==> src/rtl/fetch_stage.sv <==
// fetch_stage: instruction fetch for the pipelined ARM core.
// Owns the fetch PC, issues one-word requests to instruction memory (one
// cycle response latency), buffers returned words with their PCs in a
// DEPTH-entry FIFO and presents the head to decode as InstrF/PCF.
//
// Handshakes:
//   imem side : a request transfers when imem_req & imem_ready are both high
//               at a rising edge; imem_req/imem_addr hold until that happens.
//               The matching imem_rvalid arrives exactly one cycle later.
//   decode side: the head transfers when ValidF & ~StallF at a rising edge.
//
// Optional feature macro: FETCH_PERF_EN enables FetchCount/BubbleCount;
// when undefined both ports read 32'h0.
module fetch_stage #(
    parameter int          DEPTH    = 2,
    parameter logic [31:0] RESET_PC = 32'h0
) (
    input  logic        clk,
    input  logic        reset,
    output logic        imem_req,
    output logic [31:0] imem_addr,
    input  logic        imem_ready,
    input  logic        imem_rvalid,
    input  logic [31:0] imem_rdata,
    input  logic        StallF,
    input  logic        BranchTakenE,
    input  logic [31:0] BranchTargetE,
    output logic        ValidF,
    output logic [31:0] InstrF,
    output logic [31:0] PCF,
    output logic [31:0] PCPlus4F,
    output logic [31:0] FetchCount,
    output logic [31:0] BubbleCount
);

    localparam int PW = (DEPTH > 1) ? $clog2(DEPTH) : 1;
    localparam int CW = PW + 1;

    // Buffer storage and bookkeeping
    logic [31:0]   fifo_pc_q    [DEPTH];
    logic [31:0]   fifo_instr_q [DEPTH];
    logic [PW-1:0] wr_ptr_q, wr_ptr_d;
    logic [PW-1:0] rd_ptr_q, rd_ptr_d;
    logic [CW-1:0] count_q,  count_d;

    logic [31:0]   fetch_pc_q, fetch_pc_d;
    logic [31:0]   req_pc_q,   req_pc_d;
    logic          inflight_q, inflight_d;
    logic          drop_q,     drop_d;

    logic          pop;
    logic          accept;
    logic          resp;
    logic          push;
    logic [CW:0]   credit_use;

    // Handshake decode, credit check and outputs to decode / memory
    always_comb begin
        ValidF     = (count_q != '0);
        pop        = ValidF & ~StallF;
        // Slots already claimed once this edge retires: buffered + in-flight - popped.
        credit_use = {1'b0, count_q} + (CW+1)'(inflight_q) - (CW+1)'(pop);
        imem_req   = ~reset & ~BranchTakenE & (credit_use < (CW+1)'(DEPTH));
        imem_addr  = fetch_pc_q;
        accept     = imem_req & imem_ready;
        // A response only counts if we actually have a request outstanding.
        resp       = imem_rvalid & inflight_q;
        push       = resp & ~drop_q & ~BranchTakenE;
        InstrF     = ValidF ? fifo_instr_q[rd_ptr_q] : 32'h0;
        PCF        = ValidF ? fifo_pc_q[rd_ptr_q]    : 32'h0;
        PCPlus4F   = PCF + 32'd4;
    end

    // Next-state computation for PC, pointers, count and the in-flight tracking
    always_comb begin
        fetch_pc_d = fetch_pc_q;
        req_pc_d   = req_pc_q;
        wr_ptr_d   = wr_ptr_q;
        rd_ptr_d   = rd_ptr_q;
        count_d    = count_q;
        inflight_d = accept | (inflight_q & ~imem_rvalid);
        drop_d     = drop_q;

        if (accept) begin
            fetch_pc_d = fetch_pc_q + 32'd4;
            req_pc_d   = fetch_pc_q;
        end

        if (BranchTakenE) begin
            // Redirect beats any same-cycle push/pop: the buffer is emptied.
            fetch_pc_d = BranchTargetE & 32'hFFFF_FFFC;
            wr_ptr_d   = '0;
            rd_ptr_d   = '0;
            count_d    = '0;
            // Only a request whose response has not yet arrived needs dropping.
            drop_d     = inflight_q & ~imem_rvalid;
        end else begin
            if (push) begin
                wr_ptr_d = wr_ptr_q + PW'(1);
            end
            if (pop) begin
                rd_ptr_d = rd_ptr_q + PW'(1);
            end
            count_d = count_q + CW'(push) - CW'(pop);
            if (resp && drop_q) begin
                drop_d = 1'b0;
            end
        end
    end

    // Control state registers with synchronous reset
    always_ff @(posedge clk) begin
        if (reset) begin
            fetch_pc_q <= RESET_PC & 32'hFFFF_FFFC;
            req_pc_q   <= 32'h0;
            wr_ptr_q   <= '0;
            rd_ptr_q   <= '0;
            count_q    <= '0;
            inflight_q <= 1'b0;
            drop_q     <= 1'b0;
        end else begin
            fetch_pc_q <= fetch_pc_d;
            req_pc_q   <= req_pc_d;
            wr_ptr_q   <= wr_ptr_d;
            rd_ptr_q   <= rd_ptr_d;
            count_q    <= count_d;
            inflight_q <= inflight_d;
            drop_q     <= drop_d;
        end
    end

    // Buffer data write; contents are don't-care until count covers them
    always_ff @(posedge clk) begin
        if (push) begin
            fifo_pc_q[wr_ptr_q]    <= req_pc_q;
            fifo_instr_q[wr_ptr_q] <= imem_rdata;
        end
    end

`ifdef FETCH_PERF_EN
    logic [31:0] fetch_cnt_q,  fetch_cnt_d;
    logic [31:0] bubble_cnt_q, bubble_cnt_d;

    // Performance counter next-state; redirect cycles count like any other
    always_comb begin
        fetch_cnt_d  = fetch_cnt_q  + 32'(pop);
        bubble_cnt_d = bubble_cnt_q + 32'(~ValidF);
    end

    // Performance counter registers
    always_ff @(posedge clk) begin
        if (reset) begin
            fetch_cnt_q  <= 32'h0;
            bubble_cnt_q <= 32'h0;
        end else begin
            fetch_cnt_q  <= fetch_cnt_d;
            bubble_cnt_q <= bubble_cnt_d;
        end
    end

    assign FetchCount  = fetch_cnt_q;
    assign BubbleCount = bubble_cnt_q;
`else
    assign FetchCount  = 32'h0;
    assign BubbleCount = 32'h0;
`endif

endmodule

==> config.mk <==
export PLATFORM = ihp-sg13g2
export DESIGN_NAME = fetch_stage
export DESIGN_NICKNAME = d
export VERILOG_FILES = /design/src/rtl/fetch_stage.sv
export SDC_FILE = /design/constraint.sdc
export NUM_CORES = 1
export LEC_CHECK = 0
export ABC_AREA = 1
export BUFFER_PORTS_ARGS = -buffer_cell sg13g2_buf_1
export CAP_MARGIN = 25
export CORE_ASPECT_RATIO = 1.75
export CORE_MARGIN = 22
export CORE_UTILIZATION = 45
export DETAILED_ROUTE_END_ITERATION = 10
export PLACE_DENSITY_LB_ADDON = 0.1
export SLEW_MARGIN = 20
export SYNTH_ARGS = -nofsm -noshare
export SYNTH_HDL_FRONTEND = slang
export SYNTH_SLANG_ARGS = --single-unit
export TNS_END_PERCENT = 50
==> constraint.sdc <==
create_clock -name clk -period 7.57 [get_ports clk]
set_input_delay 1.1355 -clock clk [delete_from_list [all_inputs] [get_ports clk]]
set_output_delay 1.1355 -clock clk [all_outputs]
set_load 0.02 [all_outputs]
==> ihp-sg13g2_excerpts/config.mk <==
# Some lines of ihp-sg13g2/config.mk
# The design's config.mk overrides what is set with ?=.
export DONT_USE_CELLS += \
sg13g2_lgcp_1 \
sg13g2_sighold \
sg13g2_slgcp_1 \
sg13g2_dfrbp_2
export IO_PLACER_V ?= Metal2
export IO_PLACER_H ?= Metal3
export CORE_MARGIN ?= 17.5
export PLACE_DENSITY ?= 0.65
export MIN_ROUTING_LAYER    ?= Metal2
export MAX_ROUTING_LAYER    ?= Metal5
==> ihp-sg13g2_excerpts/tech.lef <==
# Some lines of ihp-sg13g2/lef/sg13g2_tech.lef
LAYER Metal2
  TYPE ROUTING ;
  DIRECTION VERTICAL ;
  PITCH 0.48 ;
  WIDTH 0.20 ;
END Metal2
LAYER Metal3
  TYPE ROUTING ;
  DIRECTION HORIZONTAL ;
  PITCH 0.42 ;
  WIDTH 0.20 ;
END Metal3
LAYER Metal4
  TYPE ROUTING ;
  DIRECTION VERTICAL ;
  PITCH 0.48 ;
  WIDTH 0.20 ;
END Metal4
LAYER Metal5
  TYPE ROUTING ;
  DIRECTION HORIZONTAL ;
  PITCH 0.42 ;
  WIDTH 0.20 ;
END Metal5
# Some lines of ihp-sg13g2/lef/sg13g2_stdcell.lef
SITE CoreSite
  CLASS CORE ;
  SIZE 0.48 BY 3.78 ;
END CoreSite
==> ihp-sg13g2_excerpts/setRC.tcl <==
# Some lines of ihp-sg13g2/setRC.tcl
# kohm/um and pF/um, for estimates until the routed wires are extracted.
set_layer_rc -layer Metal2 -resistance 2.53519E-03 -capacitance 1.69121E-04
set_layer_rc -layer Metal3 -resistance 1.54329E-03 -capacitance 1.82832E-04
set_layer_rc -layer Metal4 -resistance 6.31424E-04 -capacitance 1.66454E-04
set_layer_rc -layer Metal5 -resistance 6.84051E-04 -capacitance 8.57431E-05
set_wire_rc -signal -resistance 2.07259E-03 -capacitance 1.73072E-04
set_wire_rc -clock -resistance 2.48603E-03 -capacitance 1.44812E-04
==> ihp-sg13g2_excerpts/cells.lib <==
/* Parts of the Liberty data used for synthesis and timing (excerpt, values as in the source).
   Cells: for some kinds of gate, the type with the most total area after synthesis. Some cells of
   the worst setup path after layout are included. Delay tables are given for some arcs of that
   path, cut to the rows and columns near its slews and loads. Where several tables fit an arc's
   edges, the slowest sets its delay; tables that set no delay on this path are left out. Further
   tables are examples, with their first few index points only. Everything else is left out. */
/* ihp-sg13g2/lib/sg13g2_stdcell_typ_1p20V_25C.lib */
library (sg13g2_stdcell_typ_1p20V_25C) {
  delay_model : table_lookup;
  capacitive_load_unit (1,pf);
  leakage_power_unit : "1pW";
  time_unit : "1ns";
  voltage_unit : "1V";
  input_threshold_pct_fall : 50;
  input_threshold_pct_rise : 50;
  nom_temperature : 25;
  nom_voltage : 1.2;
  output_threshold_pct_fall : 50;
  output_threshold_pct_rise : 50;
  slew_lower_threshold_pct_fall : 20;
  slew_lower_threshold_pct_rise : 20;
  slew_upper_threshold_pct_fall : 80;
  slew_upper_threshold_pct_rise : 80;
  operating_conditions (sg13g2_stdcell_typ_1p20V_25C) {
    process : 1;
    temperature : 25;
    voltage : 1.2;
  }
  lu_table_template (TIMING_DELAY_7x7ds1) {
    variable_1 : input_net_transition;
    variable_2 : total_output_net_capacitance;
  }
  power_lut_template (passive_POWER_7x1ds1) {
    variable_1 : input_transition_time;
  }
  cell (sg13g2_a21oi_1) {
    area : 9.072;
    cell_leakage_power : 114.477;
    pin (Y) {
      direction : "output";
      function : "!((A1*A2)+B1)";
    }
    pin (A1) {
      direction : "input";
      capacitance : 0.00301392;
      rise_capacitance : 0.00298592;
      fall_capacitance : 0.00304192;
    }
    pin (A2) {
      direction : "input";
      capacitance : 0.00304949;
      rise_capacitance : 0.00309582;
      fall_capacitance : 0.00300316;
    }
    pin (B1) {
      direction : "input";
      capacitance : 0.00287829;
      rise_capacitance : 0.0029488;
      fall_capacitance : 0.00280779;
    }
  }
  cell (sg13g2_buf_1) {
    area : 7.2576;
    cell_leakage_power : 110.317;
    pin (X) {
      direction : "output";
      function : "A";
      timing () {
        related_pin : "A";
        timing_sense : positive_unate;
        timing_type : combinational;
        cell_fall (TIMING_DELAY_7x7ds1) {
          index_1 ("0.0186, 0.0966");
          index_2 ("0.001, 0.0234, 0.039");
          values ( \
            "0.0526983, 0.107891, 0.142774", \
            "0.0854813, 0.142136, 0.177085" \
          );
        }
      }
    }
    pin (A) {
      direction : "input";
      capacitance : 0.00226339;
      rise_capacitance : 0.00229273;
      fall_capacitance : 0.00223405;
    }
  }
  cell (sg13g2_dfrbpq_1) {
    area : 48.9888;
    cell_leakage_power : 510.516;
    pin (Q) {
      direction : "output";
      function : "IQ";
      timing () {
        related_pin : "CLK";
        timing_sense : non_unate;
        timing_type : rising_edge;
        cell_rise (TIMING_DELAY_7x7ds1) {
          index_1 ("0.0186, 0.0966");
          index_2 ("0.039, 0.0648");
          values ( \
            "0.264872, 0.336742", \
            "0.303134, 0.374646" \
          );
        }
      }
    }
    pin (CLK) {
      direction : "input";
      capacitance : 0.00276968;
      rise_capacitance : 0.00296935;
      fall_capacitance : 0.00253673;
      internal_power () {
        rise_power (passive_POWER_7x1ds1) {
          index_1 ("0.0186, 0.0966");
          values ( \
            "0.0110468, 0.0106605" \
          );
        }
      }
    }
    pin (D) {
      direction : "input";
      capacitance : 0.00141962;
      rise_capacitance : 0.00140953;
      fall_capacitance : 0.00142972;
    }
    pin (RESET_B) {
      direction : "input";
      capacitance : 0.00508666;
      rise_capacitance : 0.00509659;
      fall_capacitance : 0.00507838;
    }
    ff (IQ,IQN) {
      clear : "RESET_B'";
      clocked_on : "CLK";
      next_state : "D";
    }
  }
  cell (sg13g2_inv_2) {
    area : 7.2576;
    pin (Y) {
      direction : "output";
      function : "!(A)";
      timing () {
        related_pin : "A";
        timing_sense : negative_unate;
        timing_type : combinational;
        cell_fall (TIMING_DELAY_7x7ds1) {
          index_1 ("0.174, 0.3294, 0.6408");
          index_2 ("0.001, 0.0468");
          values ( \
            "0.0429622, 0.15119", \
            "0.0539328, 0.201876", \
            "0.0687964, 0.27678" \
          );
        }
      }
    }
    pin (A) {
      direction : "input";
      capacitance : 0.00567488;
      rise_capacitance : 0.0057764;
      fall_capacitance : 0.00557335;
    }
  }
  cell (sg13g2_nand3_1) {
    area : 9.072;
    pin (Y) {
      direction : "output";
      function : "!(A*B*C)";
      timing () {
        related_pin : "B";
        timing_sense : negative_unate;
        timing_type : combinational;
        cell_fall (TIMING_DELAY_7x7ds1) {
          index_1 ("0.0186, 0.0966");
          index_2 ("0.001, 0.0234");
          values ( \
            "0.0533148, 0.188643", \
            "0.0793009, 0.223065" \
          );
        }
      }
    }
    pin (A) {
      direction : "input";
      capacitance : 0.00287977;
      rise_capacitance : 0.00291574;
      fall_capacitance : 0.0028438;
    }
    pin (B) {
      direction : "input";
      capacitance : 0.00300949;
      rise_capacitance : 0.00311491;
      fall_capacitance : 0.00290407;
    }
    pin (C) {
      direction : "input";
      capacitance : 0.00297917;
      rise_capacitance : 0.00310025;
      fall_capacitance : 0.00285809;
    }
  }
  cell (sg13g2_nor3_2) {
    area : 16.3296;
    pin (Y) {
      direction : "output";
      function : "!(A+B+C)";
      timing () {
        related_pin : "A";
        timing_sense : negative_unate;
        timing_type : combinational;
        cell_rise (TIMING_DELAY_7x7ds1) {
          index_1 ("0.0186, 0.0966, 0.174");
          index_2 ("0.001, 0.0468");
          values ( \
            "0.0698204, 0.274513", \
            "0.0948904, 0.301871", \
            "0.109775, 0.323608" \
          );
        }
      }
    }
    pin (A) {
      direction : "input";
      capacitance : 0.00575969;
      rise_capacitance : 0.00569391;
      fall_capacitance : 0.00582547;
    }
    pin (B) {
      direction : "input";
      capacitance : 0.0057518;
      rise_capacitance : 0.00575015;
      fall_capacitance : 0.00575344;
    }
    pin (C) {
      direction : "input";
      capacitance : 0.00557185;
      rise_capacitance : 0.00574315;
      fall_capacitance : 0.00540054;
    }
  }
  cell (sg13g2_o21ai_1) {
    area : 9.072;
    cell_leakage_power : 126.64;
    pin (Y) {
      direction : "output";
      function : "!((A1+A2)*B1)";
    }
    pin (A1) {
      direction : "input";
      capacitance : 0.00337155;
      rise_capacitance : 0.00346418;
      fall_capacitance : 0.00327892;
    }
    pin (A2) {
      direction : "input";
      capacitance : 0.0033406;
      rise_capacitance : 0.00352754;
      fall_capacitance : 0.00315366;
    }
    pin (B1) {
      direction : "input";
      capacitance : 0.00320963;
      rise_capacitance : 0.00329962;
      fall_capacitance : 0.00311964;
    }
  }
  cell (sg13g2_xnor2_1) {
    area : 14.5152;
    pin (Y) {
      direction : "output";
      function : "!(A^B)";
      timing () {
        related_pin : "B";
        timing_sense : positive_unate;
        timing_type : combinational;
        when : "A";
        cell_fall (TIMING_DELAY_7x7ds1) {
          index_1 ("0.0966, 0.174");
          index_2 ("0.001, 0.0234, 0.039");
          values ( \
            "0.103958, 0.197621, 0.261463", \
            "0.124748, 0.219568, 0.283388" \
          );
        }
      }
    }
    pin (A) {
      direction : "input";
      capacitance : 0.00562179;
      rise_capacitance : 0.00565498;
      fall_capacitance : 0.0055886;
    }
    pin (B) {
      direction : "input";
      capacitance : 0.00508831;
      rise_capacitance : 0.00510961;
      fall_capacitance : 0.00506701;
    }
  }
}
# [Word-level counts from Yosys, hierarchy flattened]
# Memory sizes are Yosys's and may differ from the RTL's. A register that Yosys moved wholly into a read port is not among the register bits.
# Cells that the tools add are included.
# Widths: inputs -> output; s select.
[word_totals] register_bits=70 mem_bits_rw=128 in_bits=70 output_inout_bits=194 wordCells=50 n_memories=2
[classes] n_addsub=8 magnitude_cmp=1 mux=12 bitwise=14 n_reduce_logical=5
[mem_list] memory="fifo_instr_q" depth=2 word_bits=32 read_ports=1 rd_clocked_by_memory_dff=1 wr=1 line="41" text="logic [31:0] fifo_instr_q [DEPTH];"
[mem_list] memory="fifo_pc_q" depth=2 word_bits=32 read_ports=1 rd_clocked_by_memory_dff=1 wr=1 line="40" text="logic [31:0] fifo_pc_q [DEPTH];"
[op_table] op="$mux 32" count=4
[op_table] op="$add 32x3->32 const B" count=2
[op_table] op="$and 1x1->1" count=8
[op_table] op="$mux 1" count=8
[op_table] op="$reduce_bool 2->1" count=3
[op_table] op="$not 1->1" count=5
[op_table] op="$add 2x1->3" count=1
[op_table] op="$lt 3x2->1 const B" count=1
[op_table] op="$sub 3x1->3" count=1
[op_table] op="$add 1x1->1 const B" count=2
[op_table] op="$add 2x1->2" count=1
[op_table] op="$reduce_or 2->1" count=1
[op_table] op="$sub 2x1->2" count=1
[op_table] op="$logic_and 1x1->1" count=1
[op_table] op="$or 1x1->1" count=1

# [Longest topological paths before layout]
[depth] depth_word=8 depth_mapped=17 ltp_nobuf=17

# [Worst setup path before layout]
# Ideal clock, no wire load.
[synth_path] kind="reg2out" start="register count_q[1]" end="output port PCPlus4F[29]" arrival_time_ns=2.582 t_required_ns=6.435 slack_ns=3.852 path_stages_with_launch=17 n_path_buf=2 path_cell_list="dfrbpq_1 > inv_1 > nand2_2 > buf_4 > o21ai_1 > a21oi_1 > nand4_1 > nor3_2 > nand4_1 > buf_4 > nor3_2 > nand4_1 > nor3_2 > nand4_1 > nor3_2 > nand4_1 > xnor2_1"
[synth_between] elab_chain_len=3
[synth_lines] element="start, declared" line="44" text="logic [CW-1:0] count_q, count_d;"
[synth_lines] element="start signal, assigned" line="126" text="count_q <= count_d;"
[synth_lines] element="$reduce_bool 2->1" line="59" text="ValidF = (count_q != '0);"
[synth_lines] element="$mux 32" line="70" text="PCF = ValidF ? fifo_pc_q[rd_ptr_q] : 32'h0;"
[synth_lines] element="named net PCF[7]" line="30" text="output logic [31:0] PCF,"
[synth_lines] element="$add 32x3->32" line="71" text="PCPlus4F = PCF + 32'd4;"
[synth_lines] element="end, declared" line="31" text="output logic [31:0] PCPlus4F,"
# The timed path passes the listed nets, and every way through them passes these cells.

# [Use of the excerpt's cells after synthesis]
[synth_cell_usage] cell_type="dfrbpq_1" count=191 total_area_um2=9356.9
[synth_cell_usage] cell_type="a21oi_1" count=179 total_area_um2=1623.9
[synth_cell_usage] cell_type="o21ai_1" count=158 total_area_um2=1433.4
[synth_cell_usage] cell_type="buf_1" count=138 total_area_um2=1001.5
[synth_cell_usage] cell_type="xnor2_1" count=16 total_area_um2=232.2
[synth_cell_usage] cell_type="nand3_1" count=25 total_area_um2=226.8
[synth_cell_usage] cell_type="nor3_2" count=9 total_area_um2=147.0
[synth_cell_usage] cell_type="inv_2" count=2 total_area_um2=14.5
[synth_cell_usage] cell_type="types not in the excerpt (17)" count=469 total_area_um2=3480.8
[synth_cell_usage] cell_type="all cells" count=1187 total_area_um2=17517.0

# [Slew, load and delay along the final worst setup path]
# With extracted wires. A load is pins plus wire; the timer also models wire resistance, so a delay can differ from the table's value at that load.
[layout_path_start] kind="reg2out" launch_clk_at_ns=0.3688
[layout_path_arcs] cell_type="dfrbpq_1" arc="CLK -> Q" edge_in_out="rise -> rise" wire_delay_in_ns=0.0000 input_transition_ns=0.0277 output_load_pF=0.0507 cell_delay_ns=0.3015
[layout_path_arcs] cell_type="buf_1" arc="A -> X" edge_in_out="rise -> rise" wire_delay_in_ns=0.0003 input_transition_ns=0.2100 output_load_pF=0.0431 cell_delay_ns=0.2329
[layout_path_arcs] cell_type="inv_2" arc="A -> Y" edge_in_out="rise -> fall" wire_delay_in_ns=0.0006 input_transition_ns=0.1812 output_load_pF=0.0155 cell_delay_ns=0.0782
[layout_path_arcs] cell_type="buf_1" arc="A -> X" edge_in_out="fall -> fall" wire_delay_in_ns=0.0001 input_transition_ns=0.0558 output_load_pF=0.0370 cell_delay_ns=0.1541
[layout_path_arcs] cell_type="nand2b_1" arc="B -> Y" edge_in_out="fall -> rise" wire_delay_in_ns=0.0003 input_transition_ns=0.1197 output_load_pF=0.0035 cell_delay_ns=0.0663
[layout_path_arcs] cell_type="nand3_1" arc="B -> Y" edge_in_out="rise -> fall" wire_delay_in_ns=0.0000 input_transition_ns=0.0480 output_load_pF=0.0152 cell_delay_ns=0.1507
[layout_path_arcs] cell_type="nor3_2" arc="A -> Y" edge_in_out="fall -> rise" wire_delay_in_ns=0.0001 input_transition_ns=0.1466 output_load_pF=0.0189 cell_delay_ns=0.1872
[layout_path_arcs] cell_type="nand4_1" arc="A -> Y" edge_in_out="rise -> fall" wire_delay_in_ns=0.0002 input_transition_ns=0.1711 output_load_pF=0.0202 cell_delay_ns=0.2730
[layout_path_arcs] cell_type="nor3_2" arc="C -> Y" edge_in_out="fall -> rise" wire_delay_in_ns=0.0001 input_transition_ns=0.2617 output_load_pF=0.0186 cell_delay_ns=0.1919
[layout_path_arcs] cell_type="nand4_1" arc="A -> Y" edge_in_out="rise -> fall" wire_delay_in_ns=0.0002 input_transition_ns=0.1754 output_load_pF=0.0312 cell_delay_ns=0.3651
[layout_path_arcs] cell_type="nor3_2" arc="C -> Y" edge_in_out="fall -> rise" wire_delay_in_ns=0.0009 input_transition_ns=0.3680 output_load_pF=0.0348 cell_delay_ns=0.3113
[layout_path_arcs] cell_type="nand4_1" arc="A -> Y" edge_in_out="rise -> fall" wire_delay_in_ns=0.0013 input_transition_ns=0.2933 output_load_pF=0.0160 cell_delay_ns=0.2740
[layout_path_arcs] cell_type="nor3_2" arc="C -> Y" edge_in_out="fall -> rise" wire_delay_in_ns=0.0001 input_transition_ns=0.2392 output_load_pF=0.0226 cell_delay_ns=0.2078
[layout_path_arcs] cell_type="nand4_1" arc="A -> Y" edge_in_out="rise -> fall" wire_delay_in_ns=0.0003 input_transition_ns=0.1950 output_load_pF=0.0163 cell_delay_ns=0.2458
[layout_path_arcs] cell_type="nor3_2" arc="C -> Y" edge_in_out="fall -> rise" wire_delay_in_ns=0.0002 input_transition_ns=0.2246 output_load_pF=0.0391 cell_delay_ns=0.2910
[layout_path_arcs] cell_type="nand4_1" arc="A -> Y" edge_in_out="rise -> fall" wire_delay_in_ns=0.0015 input_transition_ns=0.2925 output_load_pF=0.0077 cell_delay_ns=0.1900
[layout_path_arcs] cell_type="xnor2_1" arc="B -> Y" edge_in_out="fall -> fall" wire_delay_in_ns=0.0001 input_transition_ns=0.1547 output_load_pF=0.0028 cell_delay_ns=0.1272
[layout_path_arcs] cell_type="buf_1" arc="A -> X" edge_in_out="fall -> fall" wire_delay_in_ns=0.0000 input_transition_ns=0.0523 output_load_pF=0.0226 cell_delay_ns=0.1205
[layout_path_end] arrival_time_ns=4.1441 t_required_ns=6.4345 slack_ns=2.2904

==> flow_metrics.tcl <==
set metrics [dict create \
    violations "max-fanout violations" \
    drive_gt1_share_pct 3.780 \
    synth_area_sq_um 17520 \
    maxSlewViolCount 0 \
    skew_ns 0.01205 \
    timing.rr.start "imem_addr[2]" \
    cts.repair.resized 0 \
    tightestPinTransition_ns 0.3680 \
    cts.clk_slew.worst_paths_ns 0.03 \
    p_leak_uw 1.115 \
    critPathLaunchType "register" \
    htreeDepth 5 \
    synth_area_leaders "dfrbpq_1 53%, a21oi_1 9.3%, o21ai_1 8.2%, buf_1 5.7%, inv_1 5.1%" \
    synthMostInstantiatedCell "dfrbpq_1" \
    routedWlPerCell_um 21.26 \
    postCtsSetupRepairBufs 0 \
    synth_ff_type "dfrbpq_1" \
    drc_errors 0 \
    grt-ovfl-total 0 \
    timing_worst_setup_path_type "reg2out" \
    gp_congestion 0.5635 \
    drt_iter0_markers 328 \
    start_util_pct 45.80 \
    cts_made_buffers 49 \
    vias_per_cell 4.988 \
    ir_worst_vdd_mv 2.784 \
    port_buffers 191 \
    drtAntennaViolNets 0 \
    taps 0 \
    max_freq_mhz 189.4 \
    setup-violations-final 0 \
    synth-seq-cells 191 \
    maxCapViolations 0 \
    grt_pass1_wl_um 54300 \
    cts_sinks 191 \
    netlist.area_leader.share_pct 53.42 \
    grt_max_degree 17 \
    via_count 8181 \
    clockBufferDepth 3 \
    p_per_area_nw_per_um2 116.1 \
    detailed_place_hpwl_um 28350 \
    yosysWarnings 1 \
    diodes 0 \
    ys_types 25 \
    pre_cts_slack_ns 2.616 \
    slew_headroom_pct 85.32 \
    highest-signal-layer "Metal4" \
    wl_metal2_um 18450 \
    setup_ws_ns 2.290 \
    hp-start "fifo_pc_q[0][22]" \
    ctsRootBufferMaster "buf_8" \
    core_area_sq_um 38250 \
    critical_path_arrival_ns 4.14 \
    drv_fanout 1 \
    syn_to_final_growth_pct 25.00 \
    crit_fanout 8 \
    netlist_top_cells_count "191 x dfrbpq_1, 179 x a21oi_1, 164 x inv_1" \
    cp-end-kind "output port" \
    die_x_um 193.1 \
    ios 264 \
    clk-insertion-delay-late_ns 0.38 \
    cp.required_ns 6.43 \
    num_rows 68 \
    cts_hold_buf 0 \
    grtUsageTotal_pct 7.983 \
    hold_viol 0 \
    drt_wl_total_um 34870 \
    postSynthCellCount 1187 \
    nets 1711 \
    wl_metal4_um 589 \
    dieHeight_um 305.0 \
    fp.dieArea_sq_um 58910 \
    first_pass_iters 4 \
    cts_tree "done" \
    status "complete, but fails checks" \
    hold_path_class "reg2reg" \
    final.period_utilization_pct 69.74 \
    synth-seq-area-share_pct 53.42 \
    regArea_sq_um 9357 \
    rsz0062_at_grt "false" \
    yosysTopAreaCell "dfrbpq_1" \
    wl_metal3_um 15830 \
    syn_area_per_cell_sq_um 14.76 \
    grt_pass1_vias 8550 \
    fill_cells 2157 \
    fin_setup_tns_ns 0 \
    period_minus_slack_ns 5.280 \
    multiInputGateArea_sq_um 6147 \
    grt_antenna_before_repair 0 \
]
[worst max-delay path, stage by stage, from the launching register on]
cell,delay [ns]
dfrbpq_1,0.30
buf_1,0.23
inv_2,0.08
buf_1,0.15
nand2b_1,0.07
nand3_1,0.15
nor3_2,0.19
nand4_1,0.27
nor3_2,0.19
nand4_1,0.37
nor3_2,0.31
nand4_1,0.27
nor3_2,0.21
nand4_1,0.25
nor3_2,0.29
nand4_1,0.19
xnor2_1,0.13
buf_1,0.12
[stage by stage]
step	utilization, %	instances	total power [uW]	cell area [sq um]	hold slack, ns
2_1_floorplan	-	1446	1588	19400	0.2627
3_3_place_gp	53.31	1590	1615	20390	0.2737
3_5_place_dp	53.31	1590	1618	20390	0.2803
4_1_cts	57.25	1640	2558	21900	0.2891
5_1_grt	57.25	1640	2628	21900	0.2981
6_report	57.25	1640	2543	21900	0.2841
[cell usage in the layout (no fill, tap or decap)]
cell / instances
tiehi: 191
nor3_1: 16
inv_2: 2
nand2_1: 98
dfrbpq_1: 191
buf_1: 287
buf_16: 16
nor2_1: 99
buf_8: 33
inv_1: 165
xor2_1: 10
nand4_1: 11
o21ai_1: 158
nand2_2: 1
and2_1: 5
nand2b_1: 10
a21oi_1: 179
xnor2_1: 16
nor2b_1: 18
a22oi_1: 28
nand3_1: 25
a21oi_2: 1
a221oi_1: 1
nor3_2: 9
tielo: 70
[layer usage]
layer   track usage [%]  up-vias
Metal1                -     4593
Metal2            19.79     3504
Metal3            12.82       84
Metal4                0        0
Metal5                0        -
[sequential cells by signal, summed over array words and instances (netlist names), named ones only]
signal and count:
fifo_instr_q 64, imem_addr 30, inflight_q 1, req_pc_q 30, rd_ptr_q 1, wr_ptr_q 1
drop_q 1, count_q 2, fifo_pc_q 60
[power breakdown]
group	internal, uW	switching, uW
combinational	40.0	87.8
sequential	1460	23.5
clock	627	306
[final cells by class]
| type | instances | share of cell area (%) |
|---|---|---|
| Clock inverter | 1 | 0.02486 |
| Sequential cell | 191 | 42.73 |
| Inverter | 166 | 4.143 |
| Timing Repair Buffer | 287 | 9.512 |
| Tie cell | 261 | 8.650 |
| Multi-Input combinational cell | 685 | 28.07 |
| Clock buffer | 49 | 6.869 |
[logic make-up after synthesis]
family / count (synthesis) / share of synthesized area [%]
AOI/OAI and AO/OA: 367 / 19.35
xor gates and xnor gates: 26 / 2.154
buffers and inverters: 309 / 11.41
DFF: 191 / 53.42
other: 2 / 0.08286
and+or+nand+nor: 292 / 13.58
[worst paths after layout]
check | to | slack [ns] | cells past startpoint
worst max-delay path | PCPlus4F[31] | 2.29 | 17
worst min-delay path | fifo_pc_q[0][22] | 0.28 | 2
worst max register to register | imem_addr[31] | 4.36 | 17
worst min register to register | fifo_pc_q[0][22] | 0.28 | 2
Note: power is estimated with default switching activity, not from simulation.
